$ cat config.mk
export PLATFORM = ihp-sg13g2
export DESIGN_NAME = gcd_lcm_coproc
export DESIGN_NICKNAME = d
export VERILOG_FILES = /design/src/rtl/gcd_lcm_coproc.sv
export SDC_FILE = /design/constraint.sdc
export NUM_CORES = 1
export LEC_CHECK = 0
export BUFFER_PORTS_ARGS = -buffer_cell sg13g2_buf_2
export CAP_MARGIN = 20
export CORE_MARGIN = 22
export CORE_UTILIZATION = 55
export CTS_CLUSTER_SIZE = 4
export DETAILED_ROUTE_END_ITERATION = 12
export MAX_ROUTING_LAYER = Metal4
export PLACE_DENSITY = 0.73
export SKIP_LAST_GASP = 1
export SYNTH_ARGS = -nofsm -noshare
export SYNTH_HDL_FRONTEND = slang
export SYNTH_SLANG_ARGS = --single-unit
$ cat constraint.sdc
create_clock -name i_clk -period 6.2 [get_ports i_clk]
set_input_delay 0.31 -clock i_clk [delete_from_list [all_inputs] [get_ports i_clk]]
set_output_delay 0.31 -clock i_clk [all_outputs]
set_load 0.005 [all_outputs]
$ cat src/rtl/gcd_lcm_coproc.sv
// Multi-cycle GCD/LCM coprocessor: binary Stein GCD, then LCM as (a/gcd)*b.
// Optional GCD_LCM_OVF_EN adds o_ovf, flagging nonzero upper lcm product bits.
module gcd_lcm_coproc #(
  parameter int WIDTH = 32
) (
  input  logic             i_clk,
  input  logic             i_reset,
  input  logic             i_start,
  input  logic             i_lcm_sel,
  input  logic [WIDTH-1:0] i_src_a,
  input  logic [WIDTH-1:0] i_src_b,
  output logic [WIDTH-1:0] o_result,
  output logic             o_done,
  output logic             o_busy,
`ifdef GCD_LCM_OVF_EN
  output logic             o_ovf,
`endif
  output logic             o_stall
);

  localparam int CW = $clog2(WIDTH) + 1;
  localparam logic [CW-1:0] LAST = CW'(WIDTH - 1);
`ifdef GCD_LCM_OVF_EN
  localparam int ACCW = 2 * WIDTH;
`else
  localparam int ACCW = WIDTH;
`endif

  typedef enum logic [2:0] {S_IDLE, S_GCD, S_DIV, S_MUL, S_DONE} state_t;

  state_t            r_state;
  logic [WIDTH-1:0]  r_a, r_b, r_u, r_v, r_g;
  logic              r_op;
  logic [CW-1:0]     r_k, r_cnt;
  logic [WIDTH-1:0]  r_rem, r_quo, r_mplier;
  logic [ACCW-1:0]   r_mcand, r_acc;
  logic [WIDTH-1:0]  r_result;
  logic              r_done, r_busy;
`ifdef GCD_LCM_OVF_EN
  logic              r_ovf;
`endif

  logic [WIDTH:0]    w_remShift, w_remSub;
  logic              w_fits;
  logic [WIDTH-1:0]  w_quoNext, w_gcdVal;
  logic [ACCW-1:0]   w_accNext;
  logic              w_last;

  // Restoring-division step, shift-add multiply step and Stein result shift.
  assign w_remShift = {r_rem, r_quo[WIDTH-1]};
  assign w_remSub   = w_remShift - {1'b0, r_g};
  assign w_fits     = (w_remShift >= {1'b0, r_g});
  assign w_quoNext  = {r_quo[WIDTH-2:0], w_fits};
  assign w_accNext  = r_mplier[0] ? (r_acc + r_mcand) : r_acc;
  assign w_gcdVal   = r_u << r_k;
  assign w_last     = (r_cnt == LAST);

  always_ff @(posedge i_clk) begin
    if (i_reset) begin
      r_state  <= S_IDLE;
      r_a      <= '0;
      r_b      <= '0;
      r_u      <= '0;
      r_v      <= '0;
      r_g      <= '0;
      r_op     <= 1'b0;
      r_k      <= '0;
      r_cnt    <= '0;
      r_rem    <= '0;
      r_quo    <= '0;
      r_mplier <= '0;
      r_mcand  <= '0;
      r_acc    <= '0;
      r_result <= '0;
      r_done   <= 1'b0;
      r_busy   <= 1'b0;
`ifdef GCD_LCM_OVF_EN
      r_ovf    <= 1'b0;
`endif
    end else begin
      case (r_state)
        S_IDLE: begin
          if (i_start) begin
            r_a  <= i_src_a;
            r_b  <= i_src_b;
            r_op <= i_lcm_sel;
            r_u  <= i_src_a;
            r_v  <= i_src_b;
            r_k  <= '0;
            if (i_src_a == '0 || i_src_b == '0) begin
              // Zero operand short-circuit: gcd(0,x)=x, lcm(0,x)=0.
              r_result <= i_lcm_sel ? '0 : (i_src_a | i_src_b);
              r_done   <= 1'b1;
`ifdef GCD_LCM_OVF_EN
              r_ovf    <= 1'b0;
`endif
              r_state  <= S_DONE;
            end else begin
              r_busy  <= 1'b1;
              r_state <= S_GCD;
            end
          end
        end
        S_GCD: begin
          if (r_u == r_v) begin
            if (!r_op) begin
              r_result <= w_gcdVal;
              r_done   <= 1'b1;
              r_busy   <= 1'b0;
`ifdef GCD_LCM_OVF_EN
              r_ovf    <= 1'b0;
`endif
              r_state  <= S_DONE;
            end else begin
              r_g     <= w_gcdVal;
              r_quo   <= r_a;
              r_rem   <= '0;
              r_cnt   <= '0;
              r_state <= S_DIV;
            end
          end else if (!r_u[0] && !r_v[0]) begin
            r_u <= r_u >> 1;
            r_v <= r_v >> 1;
            r_k <= r_k + 1'b1;
          end else if (!r_u[0]) begin
            r_u <= r_u >> 1;
          end else if (!r_v[0]) begin
            r_v <= r_v >> 1;
          end else if (r_u > r_v) begin
            r_u <= r_u - r_v;
          end else begin
            r_v <= r_v - r_u;
          end
        end
        S_DIV: begin
          r_rem <= w_fits ? w_remSub[WIDTH-1:0] : w_remShift[WIDTH-1:0];
          r_quo <= w_quoNext;
          r_cnt <= r_cnt + 1'b1;
          if (w_last) begin
            r_mcand  <= ACCW'(w_quoNext);
            r_mplier <= r_b;
            r_acc    <= '0;
            r_cnt    <= '0;
            r_state  <= S_MUL;
          end
        end
        S_MUL: begin
          r_acc    <= w_accNext;
          r_mcand  <= r_mcand << 1;
          r_mplier <= r_mplier >> 1;
          r_cnt    <= r_cnt + 1'b1;
          if (w_last) begin
            r_result <= w_accNext[WIDTH-1:0];
`ifdef GCD_LCM_OVF_EN
            r_ovf    <= |w_accNext[ACCW-1:WIDTH];
`endif
            r_done   <= 1'b1;
            r_busy   <= 1'b0;
            r_state  <= S_DONE;
          end
        end
        S_DONE: begin
          r_done  <= 1'b0;
          r_state <= S_IDLE;
        end
        default: r_state <= S_IDLE;
      endcase
    end
  end

  assign o_result = r_result;
  assign o_done   = r_done;
  assign o_busy   = r_busy;
  assign o_stall  = (i_start && r_state == S_IDLE) || r_busy;
`ifdef GCD_LCM_OVF_EN
  assign o_ovf    = r_ovf;
`endif

endmodule

======== Yosys cells after proc, flatten, opt, wreduce, memory -nomap -nowiden ========
Index checks and enable logic that the tools add are counted.
word-level totals
  bits in registers ....................... 370
  bits of input ports ..................... 68
  output and inout port bits .............. 35
  logic and storage cells ................. 140
operators by class
  $add $sub $neg .......................... 6
  order comparisons ....................... 2
  equality and inequality tests ........... 20
  shift-type cells ........................ 1
  muxes and demuxes ....................... 62
  bitwise gates (word level) .............. 1
  reduce and logical (&&, ||, !) cells .... 29
operators by type and width
  kind                                                            number
  32-bit two-way mux                                              27
  32-bit case mux with 2 select lines                             7
  32-bit case mux with 3 select lines                             1
  32-bit subtractor                                               3
  32-bit zero test                                                2
  6-bit two-way mux                                               6
  33-bit by 32-bit >= comparator with 1-bit output                1
  32-bit adder                                                    1
  32-bit equality test                                            1
  32-bit greater-than comparator                                  1
  32-bit OR                                                       1
  32-bit by 6-bit left shift with 32-bit output                   1
  2-bit != test (second input constant)                           10
  3-bit two-way mux                                               6
  6-bit case mux with 3 select lines                              1
  6-bit AND reduction                                             3
  6-bit by 1-bit adder with 6-bit output (second input constant)  2
  4-bit != test (second input constant)                           3
  3-bit case mux with 4 select lines                              1
  6-bit case mux with 2 select lines                              1
  3-bit AND reduction                                             4
  4-bit AND reduction                                             3
  1-bit two-way mux                                               10
  5-bit AND reduction                                             2
  15 further kinds                                                23

======== Depth between registers and ports, before layout ========
Gate-level depths: netlist of the first run.
  word-level depth ........................ 7
  gate-level depth with buffers ........... 22
  mapped depth without buffers ............ 13

======== Worst setup path before layout of the first run ========
Ideal clock, no wire load.
  path kind ............................... flip-flop to flip-flop
  from .................................... register r_quo[31]
  to ...................................... register r_rem[1]
  library setup time ...................... 0.122 ns
  arrival ................................. 2.330 ns
  data required time ...................... 6.078 ns
  path slack .............................. 3.748 ns
  stages on the path, launching flop included .. 22
  buffers on the path ..................... 8
  clock period less this slack ............ 2.452 ns
  cell sequence ........................... dfrbpq_1 -> buf_8 -> nand2b_2 -> o21ai_1 -> buf_4 -> a21o_2 -> a21o_2 -> o21ai_1 -> a221oi_1 -> buf_4 -> o21ai_1 -> buf_4 -> or4_1 -> a221oi_1 -> buf_4 -> a221oi_1 -> buf_4 -> nand2b_1 -> buf_8 -> buf_8 -> a21o_1 -> nand4_1
between the ends
  longest elaborated chain between the ends .. 3
  elaborated cells between the ends (all ways) .. 4
  classes of those cells .................. 1 x add/sub; 1 x order compare; 2 x mux
RTL lines
  element                                                                                       line    RTL
  from (decl)                                                                                   35      logic [WIDTH-1:0] r_rem, r_quo, r_mplier;
  from (signal assigned)                                                                        116     r_quo <= r_a;
  from (signal assigned)                                                                        137     r_quo <= w_quoNext;
  32-bit subtractor / 33-bit by 32-bit >= comparator with 1-bit output (equally long branches)  51, 52
  32-bit two-way mux (*)                                                                        136     r_rem <= w_fits ? w_remSub[WIDTH-1:0] : w_remShift[WIDTH-1:0];
  32-bit case mux with 2 select lines (*)                                                       81      case (r_state)
  to (signal assigned)                                                                          136
  to (decl)                                                                                     35
Every way passes the cells marked *; elsewhere a longest branch is shown, timed or not.
A chain may end at the register's enable or synchronous reset.

======== Worst setup path in the final report of the first run ========
  from .................................... register r_v[0]
  to ...................................... register r_v[5]
between the ends
  longest elaborated chain between the ends .. 7
  elaborated cells between the ends (all ways) .. 15
  classes of those cells .................. 1 x add/sub; 1 x order compare; 4 x eq/ne; 6 x mux; 3 x reduce/logical
RTL lines
  element                              line  RTL
  from (decl)                          32    logic [WIDTH-1:0] r_a, r_b, r_u, r_v, r_g;
  from (signal assigned)               88    r_v <= i_src_b;
  from (signal assigned)               123   r_v <= r_v >> 1;
  from (signal assigned)               128   r_v <= r_v >> 1;
  32-bit subtractor                    132   r_v <= r_v - r_u;
  32-bit two-way mux                   129   end else if (r_u > r_v) begin
  32-bit two-way mux                   127   end else if (!r_v[0]) begin
  32-bit two-way mux                   125   end else if (!r_u[0]) begin
  32-bit two-way mux                   121   end else if (!r_u[0] && !r_v[0]) begin
  32-bit two-way mux                   105   if (r_u == r_v) begin
  32-bit case mux with 2 select lines  81
Parallel ways exist; a longest one is shown, timed or not. The select of a mux whose other input is x is not followed.

==> results of run 1 <==
==> kinds of logic (layout without fill, tap and decap cells) <==
family,count (synthesis),in the layout,share of synthesized area
simple gates,1718,1718,0.2783
compound gates,999,999,0.1926
buf+inv,600,652,0.09535
flops,370,370,0.3519
xor+xnor,157,157,0.04424
mux,103,103,0.03744
other cells,1,370,0.0001409
==> power by group <==
group / switching (W) / total, W / internal (W)
clock network: 0.00101 / 0.00365 / 0.00263
logic: 0.00152 / 0.00240 / 0.000875
registers: 0.000148 / 0.00365 / 0.00350
==> cell usage after synthesis, types with 2 or more instances <==
library cell / n / area, um^2
nor2b_2: 2 / 25.40
nor2b_1: 64 / 580.6
and4_1: 4 / 58.06
buf_1: 354 / 2569
nor3_1: 166 / 1506
a21oi_2: 5 / 72.58
or4_1: 9 / 130.6
a221oi_1: 90 / 1306
and3_1: 19 / 241.3
inv_1: 113 / 615.1
xnor2_1: 108 / 1568
inv_2: 2 / 14.52
nor2_1: 385 / 2794
nand2b_1: 120 / 1089
buf_8: 22 / 518.9
o21ai_1: 276 / 2504
and3_2: 2 / 25.40
xor2_1: 49 / 711.2
mux4_1: 3 / 114.3
or2_1: 45 / 408.2
nor4_1: 47 / 511.7
a22oi_1: 74 / 802.8
and2_1: 77 / 698.5
nand2_1: 574 / 4166
a21o_1: 54 / 685.8
buf_2: 77 / 698.5
nor4_2: 4 / 87.09
buf_4: 31 / 450.0
a21o_2: 3 / 43.55
nand4_1: 31 / 337.5
dfrbpq_1: 370 / 18130
nand3_1: 131 / 1188
nor3_2: 2 / 32.66
nand3b_1: 19 / 241.3
mux2_1: 100 / 1814
a21oi_1: 497 / 4509
or3_1: 15 / 190.5
==> final cells by class <==
cell class	instances	area (um^2)	share of cell area
multi-input cells	2977	28470	0.4884
flip-flops and latches	370	18130	0.3109
clock buffers	113	5126	0.08792
repair buffers	423	3255	0.05583
tie cells	370	2685	0.04606
inverters	115	629.6	0.01080
clock inverters	1	7.258	0.0001245
==> flip-flops by register name, summed over array words and instances (netlist names) <==
name      flops
o_result     32
r_a          32
r_acc        32
r_b          32
r_g          32
r_mcand      32
r_mplier     32
r_quo        32
r_rem        32
r_u          32
r_v          32
r_cnt         6
r_k           6
r_state       3
o_busy        1
o_done        1
r_op          1
==> layout by cell type (no fill, tap or decap), types with 108 or more instances in the layout <==
cell type,count
buf_16,113
xnor2_1,108
nand2_1,574
dfrbpq_1,370
a21oi_1,497
buf_1,321
tiehi,370
nor3_1,166
nand2b_1,120
nand3_1,131
nor2_1,385
inv_1,113
o21ai_1,276
==> final timing paths <==
check,to,slack [ps],start,cells after the start
hold reg to reg,r_a[10],290,r_a[10],2
hold / removal,r_b[19],170,i_src_b[19],3
setup reg to reg,r_v[5],2570,r_v[0],16
setup / recovery,r_v[5],2570,r_v[0],16
==> tightest hold or removal path, delay by kind of cell <==
family / cells / cell delay [ps]
and+or+nand+nor: 1 / 40
AOI/OAI and AO/OA: 1 / 60
buffers and inverters: 1 / 80
==> metal layers <==
metal   wire, um  GRT usage  vias up
Metal2     59690     0.3118    13160
Metal5         0          -        -
Metal1         -          -    14110
Metal3     59050     0.2226     1199
Metal4      7964   0.004218        0
==> stage by stage <==
stage | cell area (um^2) | total power [W]
floorplan | 54190 | 0.005456
global placement | 53170 | 0.005955
detailed placement | 53170 | 0.005969
CTS | 58300 | 0.009615
global route | 58300 | 0.01002
finish | 58300 | 0.009695
==> flow_summary_export.csv, run 1 <==
group,metric,value,unit
layout,drive_gt1_frac,0.05447,
worst_setup_path,path_cells,"nor2b_1 -> a221oi_1 -> o21ai_1 -> a21o_1 -> a221oi_1 -> or3_1 -> a221oi_1 -> a21oi_1 -> o21ai_1 -> a21o_1 -> buf_1 -> buf_1 -> buf_1 -> o21ai_1 -> a22oi_1 -> nor2_1",
sta,fin_hold_ws,168.2,ps
layout,n_antenna_cell,0,
route,vias_per_cell,6.518,
synth,ys_seq_area_frac,0.3519,
clock_tree,cts_buffer_depth,3,
sta,maxSlewHeadroom,0.7204,
worst_setup_path,cp_top_family,"compound AO/OA/AOI/OAI gates",
sta,setup_tns,0,ps
place,io_buffers,102,
sta,drv_slew,0,
floorplan,core,0.09246,mm^2
global_routing,grt_pass1_vias,27650,
job,maxCapViolations,0,
synth,ys_ff_latch,370,
outcome,status,"finished, violations left",
layout,final_net_count,4435,
sta,timing.final.ws_setup,2570,ps
clock_tree,cts_resized,0,
worst_setup_path,cp-start-kind,"register",
floorplan,ios,103,
floorplan,rows,80,
worst_setup_path,max_stage_delay,400,ps
synth,synth.distinct_cells,41,
floorplan,die_h,350.1,um
sta,final_hold_viol_count,0,
sta,finClkSkew,31.47,ps
clock_tree,htreeDepth,4,
outcome,violations,"fanout limit",
sta,drv_fanout,1,
clock_tree,cts_inserted_buffers,110,
route,first_pass_iters,6,
synth,yosysWarnings,1,
global_routing,globalRouteOverflowTotal,0,
sta,layout_min_cycle_time,3630,ps
sta,tightest_slew,701.1,ps
layout,utilization,0.6305,
route,drt-total-wl,126700,um
power_and_ir_drop,p_leak,2438,nW
sta,rsz0062_at_grt,"no",
power_and_ir_drop,ir_drop,5.003,mV
floorplan,die_w,350.1,um
synth,synth_area_per_cell,13.05,um^2
power_and_ir_drop,cellPowerDensity,166.3,mW/mm^2
sta,max_clock_freq,275.5,MHz
place,place_inst,4255,
synth,syn_inst,3948,
route,wl_per_cell,29.00,um
layout,instances_no_fill,4369,
worst_setup_path,crit_fanout,8,
sta,finalCritPeriodShare,0.5855,
place,gp_congestion,0.7150,
worst_setup_path,crit_buf_inv,3,
place,place_hpwl,99100,um
worst_setup_path,cp.required,6410,ps
route,drc,0,
synth,synth-main-ff-cell,"dfrbpq_1",
route,drtAntennaViolNets,0,
global_routing,grt_max_degree,17,
worst_hold_path,min_path_type,"in -> reg",
clock_tree,numClockSinks,370,
clock_tree,postCtsSetupBuffers,0,
worst_setup_path,cp-end-kind,"register",
worst_setup_path,arrival,3840,ps
route,vias,28480,
place,pre_cts_slack,2710,ps
route,first_iter_violations,2204,
clock_tree,clock_latency,360,ps
floorplan,die-area,0.1225,mm^2
global_routing,grt_pass1_wl,191600,um
clock_tree,cts_hold_buf,0,
global_routing,antenna_found_initial,0,
floorplan,well_tap_count,0,
clock_tree,clk_transition_reported_paths,20,ps
layout,area_delta_synth_final,13.17,%
worst_setup_path,crit_slowest_cell,"a221oi_1",
global_routing,track_usage,0.1830,
floorplan,start_util,0.5572,
sta,setup_viol,0,
clock_tree,cts_tree,"done",
clock_tree,root_buffer,"buf_16",
layout,n_fill_cell,4924,
worst_setup_path,crit_type,"reg -> reg",
synth,syn-cell-area,0.05152,mm^2
Power figures use the tool's default switching activity.
==> run 2: changes to the inputs <==
clock period = 3.6 ns   (was 6.2 ns; I/O delays follow)
==> flow_summary_export.csv, run 2 (synthesized netlist as in run 1, its figures left out) <==
group,metric,value,unit
worst_setup_path,crit_fanout,8,
route,first_iter_violations,2183,
sta,tightest_slew,762.6,ps
clock_tree,htreeDepth,4,
floorplan,die_w,350.1,um
route,wl_per_cell,29.61,um
sta,drv_fanout,1,
global_routing,antenna_found_initial,0,
sta,setup_tns,0,ps
worst_setup_path,cp-end-kind,"register",
route,vias,28690,
outcome,violations,"fanout limit",
layout,final_common_cell,"nand2_1",
clock_tree,cts_tree,"done",
floorplan,die-area,0.1225,mm^2
layout,drive_gt1_frac,0.05663,
worst_setup_path,cp_top_family,"compound AO/OA/AOI/OAI gates",
clock_tree,root_buffer,"buf_16",
worst_setup_path,cp.required,3800,ps
floorplan,rows,80,
clock_tree,numClockSinks,370,
worst_setup_path,max_stage_delay,400,ps
layout,final_net_count,4463,
layout,layout_common_cells,"574 x nand2_1, 496 x a21oi_1, 385 x nor2_1",
power_and_ir_drop,ir_drop,11.20,mV
worst_setup_path,cpMostUsedCell,"a221oi_1",
global_routing,grt.busiest_layer,"Metal2",
sta,finalCritPeriodShare,0.9373,
clock_tree,cts_buffer_depth,3,
global_routing,grt_pass1_vias,27700,
layout,instances_no_fill,4397,
worst_setup_path,cp-start-kind,"register",
sta,max_clock_freq,296.4,MHz
route,first_pass_iters,6,
sta,final_hold_viol_count,0,
global_routing,grt_max_degree,17,
worst_setup_path,crit_buf_inv,2,
route,drc,0,
global_routing,track_usage,0.1888,
route,drtAntennaViolNets,0,
global_routing,globalRouteOverflowTotal,0,
floorplan,core,0.09246,mm^2
power_and_ir_drop,cellPowerDensity,286.0,mW/mm^2
global_routing,metal3_usage,0.2253,
worst_setup_path,rr_endpoint,"r_v[18]",
floorplan,die_h,350.1,um
clock_tree,clock_latency,350,ps
place,place_inst,4277,
layout,area_delta_synth_final,13.78,%
layout,n_antenna_cell,0,
global_routing,grt_util_metal2,0.3218,
worst_hold_path,hold_depth,3,
sta,finClkSkew,17.05,ps
clock_tree,cts_inserted_buffers,110,
worst_setup_path,crit_type,"reg -> reg",
worst_hold_path,holdPathEnd,"r_op",
layout,n_fill_cell,4999,
sta,maxSlewHeadroom,0.6958,
job,maxCapViolations,0,
place,place_hpwl,101100,um
outcome,status,"finished, violations left",
floorplan,well_tap_count,0,
power_and_ir_drop,p_leak,2406,nW
worst_setup_path,regToRegSetupSlack,230,ps
sta,setup_viol,0,
worst_setup_path,arrival,3580,ps
route,vias_per_cell,6.526,
worst_setup_path,rr_worst_depth,14,
floorplan,start_util,0.5572,
global_routing,grt_util_metal4,0.009993,
sta,drv_slew,0,
clock_tree,clk_transition_reported_paths,20,ps
floorplan,ios,103,
worst_setup_path,path_cells,"nor2b_1 -> a221oi_1 -> o21ai_1 -> a21o_1 -> a221oi_1 -> or3_1 -> a221oi_1 -> a21oi_1 -> o21ai_1 -> a21o_1 -> buf_1 -> buf_1 -> nand3_1 -> a21oi_1",
global_routing,grt_pass1_wl,196200,um
clock_tree,postCtsSetupBuffers,0,
worst_setup_path,crit_slowest_cell,"a221oi_1",
sta,layout_min_cycle_time,3374,ps
worst_hold_path,min_path_type,"in -> reg",
worst_setup_path,r2r-start,"r_v[0]",
place,gp_congestion,0.7341,
place,io_buffers,102,
route,drt-total-wl,130200,um
sta,rsz0062_at_grt,"no",
worst_hold_path,hp-start,"i_lcm_sel",
==> run 2: layout make-up <==
cell class	instances	area [um^2]	share of cell area
multi-input cells	2977	28480	0.4858
flip-flops and latches	370	18130	0.3092
clock buffers	113	5126	0.08745
repair buffers	451	3565	0.06082
tie cells	370	2685	0.04581
inverters	115	629.6	0.01074
clock inverters	1	7.258	0.0001238
==> run 2: worst max-delay path by stage <==
stage,start,endpoint,slack (ps),cells after the start
2_1_floorplan,r_quo[31],r_rem[1],1150,21
3_3_place_gp,r_quo[31],r_rem[23],480,14
3_5_place_dp,r_v[0],r_v[24],370,14
4_1_cts,r_v[0],r_v[27],330,14
5_1_grt,r_v[0],r_v[26],10,14
6_report,r_v[0],r_v[18],230,14
==> run 2: metrics by stage <==
stage	power [W]	hold WS, ps	area, um^2	util	worst slack [ps]
6_report	0.01676	63.20	58620	0.6339	225.9
5_1_grt	0.01736	9.317	58620	0.6339	12.46
4_1_cts	0.01663	3.259	58580	0.6335	330.7
3_5_place_dp	0.01032	287.5	53380	0.5773	365.6
3_3_place_gp	0.01030	285.9	53380	0.5773	484.3
2_1_floorplan	0.009395	273.1	54190	-	1148
==> run 2: worst min-delay path, delay by kind of cell <==
family	cells	cell delay (ps)
AO/OA/AOI/OAI	1	50
buffers and inverters	1	80
AND/OR/NAND/NOR	1	40
==> run 2: repair_timing <==
action / 4_1_cts / 5_1_grt
gates resized for setup: 0 / 1
hold buffers: 4 / 2
endpoints found under the hold margin: 4 / 2
setup endpoints to repair: 0 / 4
==> run 2: layer usage <==
metal | part of all wire | wire length (um)
Metal5 | 0 | 0
Metal4 | 0.076 | 9837
Metal3 | 0.46 | 59720
Metal2 | 0.47 | 60630
==> run 2: report_power, final <==
part	switching, W	internal (W)
clock network	0.00175	0.00454
logic	0.00265	0.00153
registers	0.000266	0.00602
total	0.00467	0.0121
==> run 3: changes to the inputs <==
--- a/config.mk
+++ b/config.mk
@@ -14,4 +14,5 @@
 export MAX_ROUTING_LAYER = Metal4
 export PLACE_DENSITY = 0.73
+export REMOVE_ABC_BUFFERS = 1
 export SKIP_LAST_GASP = 1
 export SYNTH_ARGS = -nofsm -noshare
==> constraint.sdc (replaced) <==
create_clock -name i_clk -period 3.6 [get_ports i_clk]
set_input_delay 0.54 -clock i_clk [delete_from_list [all_inputs] [get_ports i_clk]]
set_output_delay 0.54 -clock i_clk [all_outputs]
set_load 0.005 [all_outputs]
==> flow_summary_export.csv, run 3 (synthesized netlist as in run 1, its figures left out) <==
group,metric,value,unit
global_routing,track_usage,0.1844,
sta,layout_min_cycle_time,3286,ps
route,vias_per_cell,6.519,
worst_setup_path,regToRegSetupSlack,310,ps
worst_hold_path,holdPathEnd,"r_b[17]",
clock_tree,htreeDepth,4,
floorplan,start_util,0.5572,
worst_hold_path,hold_depth,2,
worst_setup_path,cp-end-kind,"register",
worst_setup_path,crit_type,"reg -> reg",
power_and_ir_drop,power,0.01669,W
power_and_ir_drop,ir_drop,17.40,mV
route,drt-total-wl,127700,um
worst_hold_path,min_path_type,"reg -> reg",
floorplan,well_tap_count,0,
worst_hold_path,hp-start,"r_b[17]",
worst_setup_path,arrival,3490,ps
sta,drv_fanout,1,
clock_tree,numClockSinks,370,
clock_tree,cts_resized,0,
place,pre_cts_slack,293.7,ps
layout,area_delta_synth_final,13.70,%
worst_setup_path,cp-start-kind,"register",
global_routing,antenna_found_initial,0,
route,first_iter_violations,2162,
worst_setup_path,cp.required,3810,ps
outcome,violations,"fanout limit",
global_routing,grt_pass1_vias,27590,
route,wl_metal3,56960,um
layout,seqCellArea,0.01813,mm^2
layout,multi_input_area,0.02847,mm^2
sta,timing.final.ws_setup,314.0,ps
sta,drv_slew,0,
sta,maxSlewHeadroom,0.6277,
power_and_ir_drop,cellPowerDensity,285.0,mW/mm^2
worst_setup_path,rr_endpoint,"r_rem[1]",
layout,layout_common_cells,"574 x nand2_1, 497 x a21oi_1, 385 x nor2_1",
global_routing,grt_pass1_wl,192400,um
route,drc,0,
route,wl_per_cell,29.01,um
clock_tree,cts_hold_buf,0,
global_routing,grt_max_degree,17,
sta,final_hold_viol_count,0,
route,metal4_length,10380,um
floorplan,die_h,350.1,um
clock_tree,root_buffer,"buf_16",
sta,rsz0062_at_grt,"no",
route,vias,28710,
job,maxCapViolations,0,
layout,final_common_cell,"nand2_1",
global_routing,globalRouteOverflowTotal,0,
clock_tree,cts_buffer_depth,3,
floorplan,die-area,0.1225,mm^2
floorplan,ios,103,
layout,final_net_count,4469,
sta,setup_viol,0,
layout,drive_gt1_frac,0.05678,
clock_tree,clock_latency,350,ps
sta,max_clock_freq,304.3,MHz
place,io_buffers,102,
route,first_pass_iters,6,
clock_tree,postCtsSetupBuffers,0,
route,drtAntennaViolNets,0,
floorplan,die_w,350.1,um
worst_setup_path,rr_worst_depth,15,
route,wl_metal2,60380,um
clock_tree,cts_inserted_buffers,110,
power_and_ir_drop,p_leak,2414,nW
clock_tree,clk_transition_reported_paths,20,ps
sta,tightest_slew,933.6,ps
worst_setup_path,crit_fanout,8,
clock_tree,cts_tree,"done",
place,place_area,0.05344,mm^2
layout,n_antenna_cell,0,
layout,fin_area,0.05857,mm^2
floorplan,core,0.09246,mm^2
layout,utilization,0.6335,
worst_setup_path,r2r-start,"r_quo[31]",
place,gp_congestion,0.6850,
outcome,status,"finished, violations left",
sta,finClkSkew,25.43,ps
layout,n_fill_cell,4949,
floorplan,rows,80,
place,place_hpwl,100400,um
sta,finalCritPeriodShare,0.9128,
-- run 3: cell types whose count changed in the layout (fill, tap and decap cells not counted), sizes merged --
cell | before | now
dlygate4sd3 | 6 | 0
buf | 558 | 570
-- run 3: critical path, cell delays in order (launching register included) --
cell	delay, ps
dfrbpq_1	200
nand2b_2	140
o21ai_1	210
a21o_2	180
a21o_2	120
o21ai_1	100
a221oi_1	360
o21ai_1	300
or4_1	250
a221oi_1	290
a221oi_1	220
nand2b_1	260
buf_2	180
buf_1	140
nand3_1	60
nand4_1	110
-- run 3: how the worst max path moves through the flow --
stage | to | start | slack [ps]
6_report | r_rem[1] | r_quo[31] | 310
5_1_grt | r_rem[1] | r_quo[31] | 6
3_5_place_dp | r_rem[1] | r_quo[31] | 290
2_1_floorplan | r_acc[16] | r_state[1] | -2110
4_1_cts | r_rem[1] | r_quo[31] | 290
3_3_place_gp | r_rem[1] | r_quo[31] | 490
-- run 3: layout make-up --
class                      instances  share of cell area
clock inverter                     1           0.0001239
inverter                         115             0.01075
clock buffer                     113             0.08751
timing repair buffer             457             0.06025
tie                              370             0.04584
sequential                       370              0.3095
multi-input combinational       2977              0.4861
-- run 3: through the flow --
| stage | hold WS, ps | setup TNS, ps | std cells |
|---|---|---|---|
| 2_1_floorplan | 266.4 | -276840 | 3832 |
| 5_1_grt | 277.3 | 0 | 4403 |
| 6_report | 293.8 | 0 | 4403 |
| 3_5_place_dp | 288.5 | 0 | 4289 |
| 4_1_cts | 294.6 | 0 | 4403 |
| 3_3_place_gp | 285.2 | 0 | 4289 |
-- run 3: where the power goes --
part           total (W)  internal, W  switching [W]
Sequential       0.00628      0.00602       0.000254
Combinational    0.00416      0.00153        0.00263
Clock            0.00626      0.00454        0.00172
Total             0.0167       0.0121        0.00460
-- run 3: metal layers --
layer / GRT usage / up-vias / share of wire
Metal5: - / - / 0
Metal4: 0.009993 / 0 / 0.081
Metal3: 0.2157 / 1285 / 0.45
Metal2: 0.3192 / 13220 / 0.47
Metal1: - / 14210 / -
